$ cat config.mk
export PLATFORM = ihp-sg13g2
export DESIGN_NAME = async_counter
export DESIGN_NICKNAME = d
export VERILOG_FILES = /design/src/rtl/async_counter.sv
export SDC_FILE = /design/constraint.sdc
export NUM_CORES = 1
export LEC_CHECK = 0
export BUFFER_PORTS_ARGS = -buffer_cell sg13g2_buf_2
export CAP_MARGIN = 30
export CELL_PAD_IN_SITES_DETAIL_PLACEMENT = 1
export CELL_PAD_IN_SITES_GLOBAL_PLACEMENT = 1
export CORE_AREA = 20 20 83 86
export DETAILED_ROUTE_END_ITERATION = 12
export DIE_AREA = 0 0 103 106
export PLACE_DENSITY = 0.3
export SLEW_MARGIN = 30
export SYNTH_ARGS = -nofsm -noshare
export SYNTH_HDL_FRONTEND = slang
export SYNTH_SLANG_ARGS = --single-unit
$ cat constraint.sdc
create_clock -name clk -period 0.8 [get_ports clk]
set_clock_uncertainty 0.1 [all_clocks]
set_input_delay 0.04 -clock clk [delete_from_list [all_inputs] [get_ports clk]]
set_output_delay 0.04 -clock clk [all_outputs]
set_load 0.01 [all_outputs]
$ cat src/rtl/async_counter.sv
// Ripple binary counter. Each stage is a toggle flop clocked by the previous stage's output.
// Stage 0 alone sees clk; reset clears every stage asynchronously.
module async_counter #(
  parameter int unsigned WIDTH = 4,
  parameter bit          DOWN  = 1'b0
) (
  input  logic             clk,
  input  logic             reset,
  output logic [WIDTH-1:0] q
);

  logic [WIDTH-1:0] stage_s;

  for (genvar i = 0; i < WIDTH; i++) begin : g_stage
    logic bit_q;
    logic bit_d;

    // toggle input for this stage
    always_comb begin
      bit_d = ~bit_q;
    end

    if (i == 0) begin : g_first
      // stage 0 toggles on every rising clk edge
      always_ff @(posedge clk or posedge reset) begin
        if (reset) begin
          bit_q <= 1'b0;
        end else begin
          bit_q <= bit_d;
        end
      end
    end else if (DOWN) begin : g_down
      // a borrow out of the lower stage is its 0->1 transition
      always_ff @(posedge stage_s[i-1] or posedge reset) begin
        if (reset) begin
          bit_q <= 1'b0;
        end else begin
          bit_q <= bit_d;
        end
      end
    end else begin : g_up
      // a carry out of the lower stage is its 1->0 transition
      always_ff @(negedge stage_s[i-1] or posedge reset) begin
        if (reset) begin
          bit_q <= 1'b0;
        end else begin
          bit_q <= bit_d;
        end
      end
    end

    assign stage_s[i] = bit_q;
  end

  assign q = stage_s;

endmodule

==> results_dict.tcl <==
set metrics [dict create \
    cp_num_buf_inv 1 \
    syn2layout_area_growth_pct 6.250 \
    synthesis.nets 15 \
    unclocked_regs 3 \
    route.layer.metal2.wl_um 135 \
    fmax_mhz 2350 \
    synth_top_cells_by_count "5 x inv_2, 4 x buf_1, 4 x dfrbpq_1" \
    yosysWarnings 1 \
    r2r_start "g_stage[0].bit_q" \
    die_h_um 106 \
    max_stage_delay_ns 0.17 \
    multi_input_gates 0 \
    wl_metal3_um 278 \
    synth_cell_types 3 \
    gp_congestion 0.4959 \
    drive_gt1_frac 0.7143 \
    power_leakage_nw 217.4 \
    p_int_uw 66.47 \
    largest_register "g_stage.bit_q" \
    regArea_um2 196.0 \
    hold_violations 0 \
    fin_setup_tns_ns 0 \
    ctsHoldBuffers 0 \
    hold_start "g_stage[0].bit_q" \
    worstMarginPinSlew_ns 0.05669 \
    io_buffers 5 \
    start_util 0.06923 \
    grt_pass1_vias 72 \
    crit_path_start_kind "flip-flop" \
    drv_fanout 0 \
    grt_max_degree 5 \
    rr_endpoint "g_stage[0].bit_q" \
    nets 18 \
    synthCells 13 \
    well_tap_count 0 \
    dieArea_um2 10920 \
    synth_top_area_frac 0.7500 \
    fin_util 0.07356 \
    synth_top_cells_by_area "dfrbpq_1 75%, inv_2 14%, buf_1 11%" \
    min_period_over_period 0.5318 \
    power_density_nw_per_um2 250.5 \
    top_power_group "registers" \
    combPwrFrac 0.064 \
    cts.clk_slew.worst_paths_ns 0 \
    synth_area_um2 261.3 \
    period_minus_slack_ns 0.4255 \
    syn_avg_cell_area_um2 20.10 \
    r2r_cells 1 \
    dp_cells 14 \
    grt_use_total 0.004816 \
    drc 0 \
    die_x_um 103 \
    cp.required_ns 0.58 \
    antennaDiodeCount 0 \
    slew_headroom 0.9774 \
    status "completed" \
    endpoint_kind "flip-flop" \
    instances_no_fill 14 \
    holdPathStages 1 \
    arrival_ns 0.21 \
    grt_pass1_wl_um 568 \
    untimed_endpoints 6 \
    crit_fanout 2 \
    power_sequential_uw 64.9 \
    multiInputGateArea_um2 0 \
    hold_class "flip-flop to flip-flop" \
    top_layer "Metal3" \
    crit_family "flip-flops" \
    slowest_stage "dfrbpq_1" \
    maxCapViolCount 0 \
    wl_metal4_um 0 \
    seqPwrFrac 0.933 \
    drt_iter0_markers 0 \
    viasPerCell 4.429 \
    nFillCells 295 \
    antenna_found_initial 0 \
    rows 16 \
    postCtsSetupBuffers 0 \
    clkLatencyLatePin_ns 0 \
    io_pins 6 \
    synth-seq-cells 4 \
    setup_violations 0 \
    gr-total-overflow 0 \
    ir_drop_v 0.0005480 \
    final_antenna_net_count 0 \
    vias 62 \
    wl_per_cell_um 29.57 \
    synth_ff_type "dfrbpq_1" \
    first_pass_iters 1 \
    top_regs "g_stage.bit_q x4" \
    synth.most_common_cell "inv_2" \
    r2r_slack_ns 0.37 \
    routed_wl_um 414 \
    rsz0062_at_grt "no" \
    yosysSeqAreaShare 0.7500 \
    power.switching_uw 2.862 \
    core_um2 3774 \
    yosysTopAreaCell "dfrbpq_1" \
    swShare 0.04116 \
    hold_end "g_stage[0].bit_q" \
    p_comb_uw 4.46 \
    p_total_uw 69.55 \
    slew_violations 0 \
    critical_path_class "flip-flop to flip-flop" \
    cts_resized 0 \
    worstPathCellList "inv_2" \
    largest_register_ffs 4 \
]
layout make-up:
cell class	instances	area share
Inverter	5	0.1307
Sequential cell	4	0.7059
Timing Repair Buffer	5	0.1634
power groups by stage:
stage | combinational (mW) | clock (mW) | sequential, mW
floorplan | 0.00221 | 0 | 0.0649
global placement | 0.00419 | 0 | 0.0649
detailed placement | 0.00456 | 0 | 0.0649
CTS | 0.00456 | 0 | 0.0649
global route | 0.00506 | 0 | 0.0649
cell families after synthesis:
group | share of synthesized area
flip-flops | 0.7500
buffers and inverters | 0.2500
worst max path at each step:
stage	start	end	cells after the start
after CTS	g_stage[0].bit_q	g_stage[0].bit_q	1
after global placement	g_stage[0].bit_q	g_stage[0].bit_q	1
after floorplan	g_stage[0].bit_q	g_stage[0].bit_q	1
after global routing	g_stage[0].bit_q	g_stage[0].bit_q	1
after detailed placement	g_stage[0].bit_q	g_stage[0].bit_q	1
final	g_stage[0].bit_q	g_stage[0].bit_q	1
cell usage in the layout, fill, tap and decap left out:
cell / Yosys / routed
inv_2: 5 / 5
buf_2: 0 / 5
dfrbpq_1: 4 / 4
layer usage:
| layer | global-route usage | vias up |
|---|---|---|
| Metal4 | 0 | 0 |
| Metal5 | 0 | - |
| Metal3 | 0.01119 | 0 |
| Metal2 | 0.007356 | 26 |
| Metal1 | - | 36 |
through the flow:
stage          hold slack [ns]  setup WS [ns]  area (um^2)
2_1_floorplan          0.09007         0.3884        261.3
3_3_place_gp            0.1401         0.3808        277.6
3_5_place_dp            0.1489         0.3718        277.6
4_1_cts                 0.1489         0.3718        277.6
5_1_grt                 0.1648         0.3557        277.6
6_report                0.1462         0.3745        277.6
No activity file was read; power rests on OpenSTA's default activity.
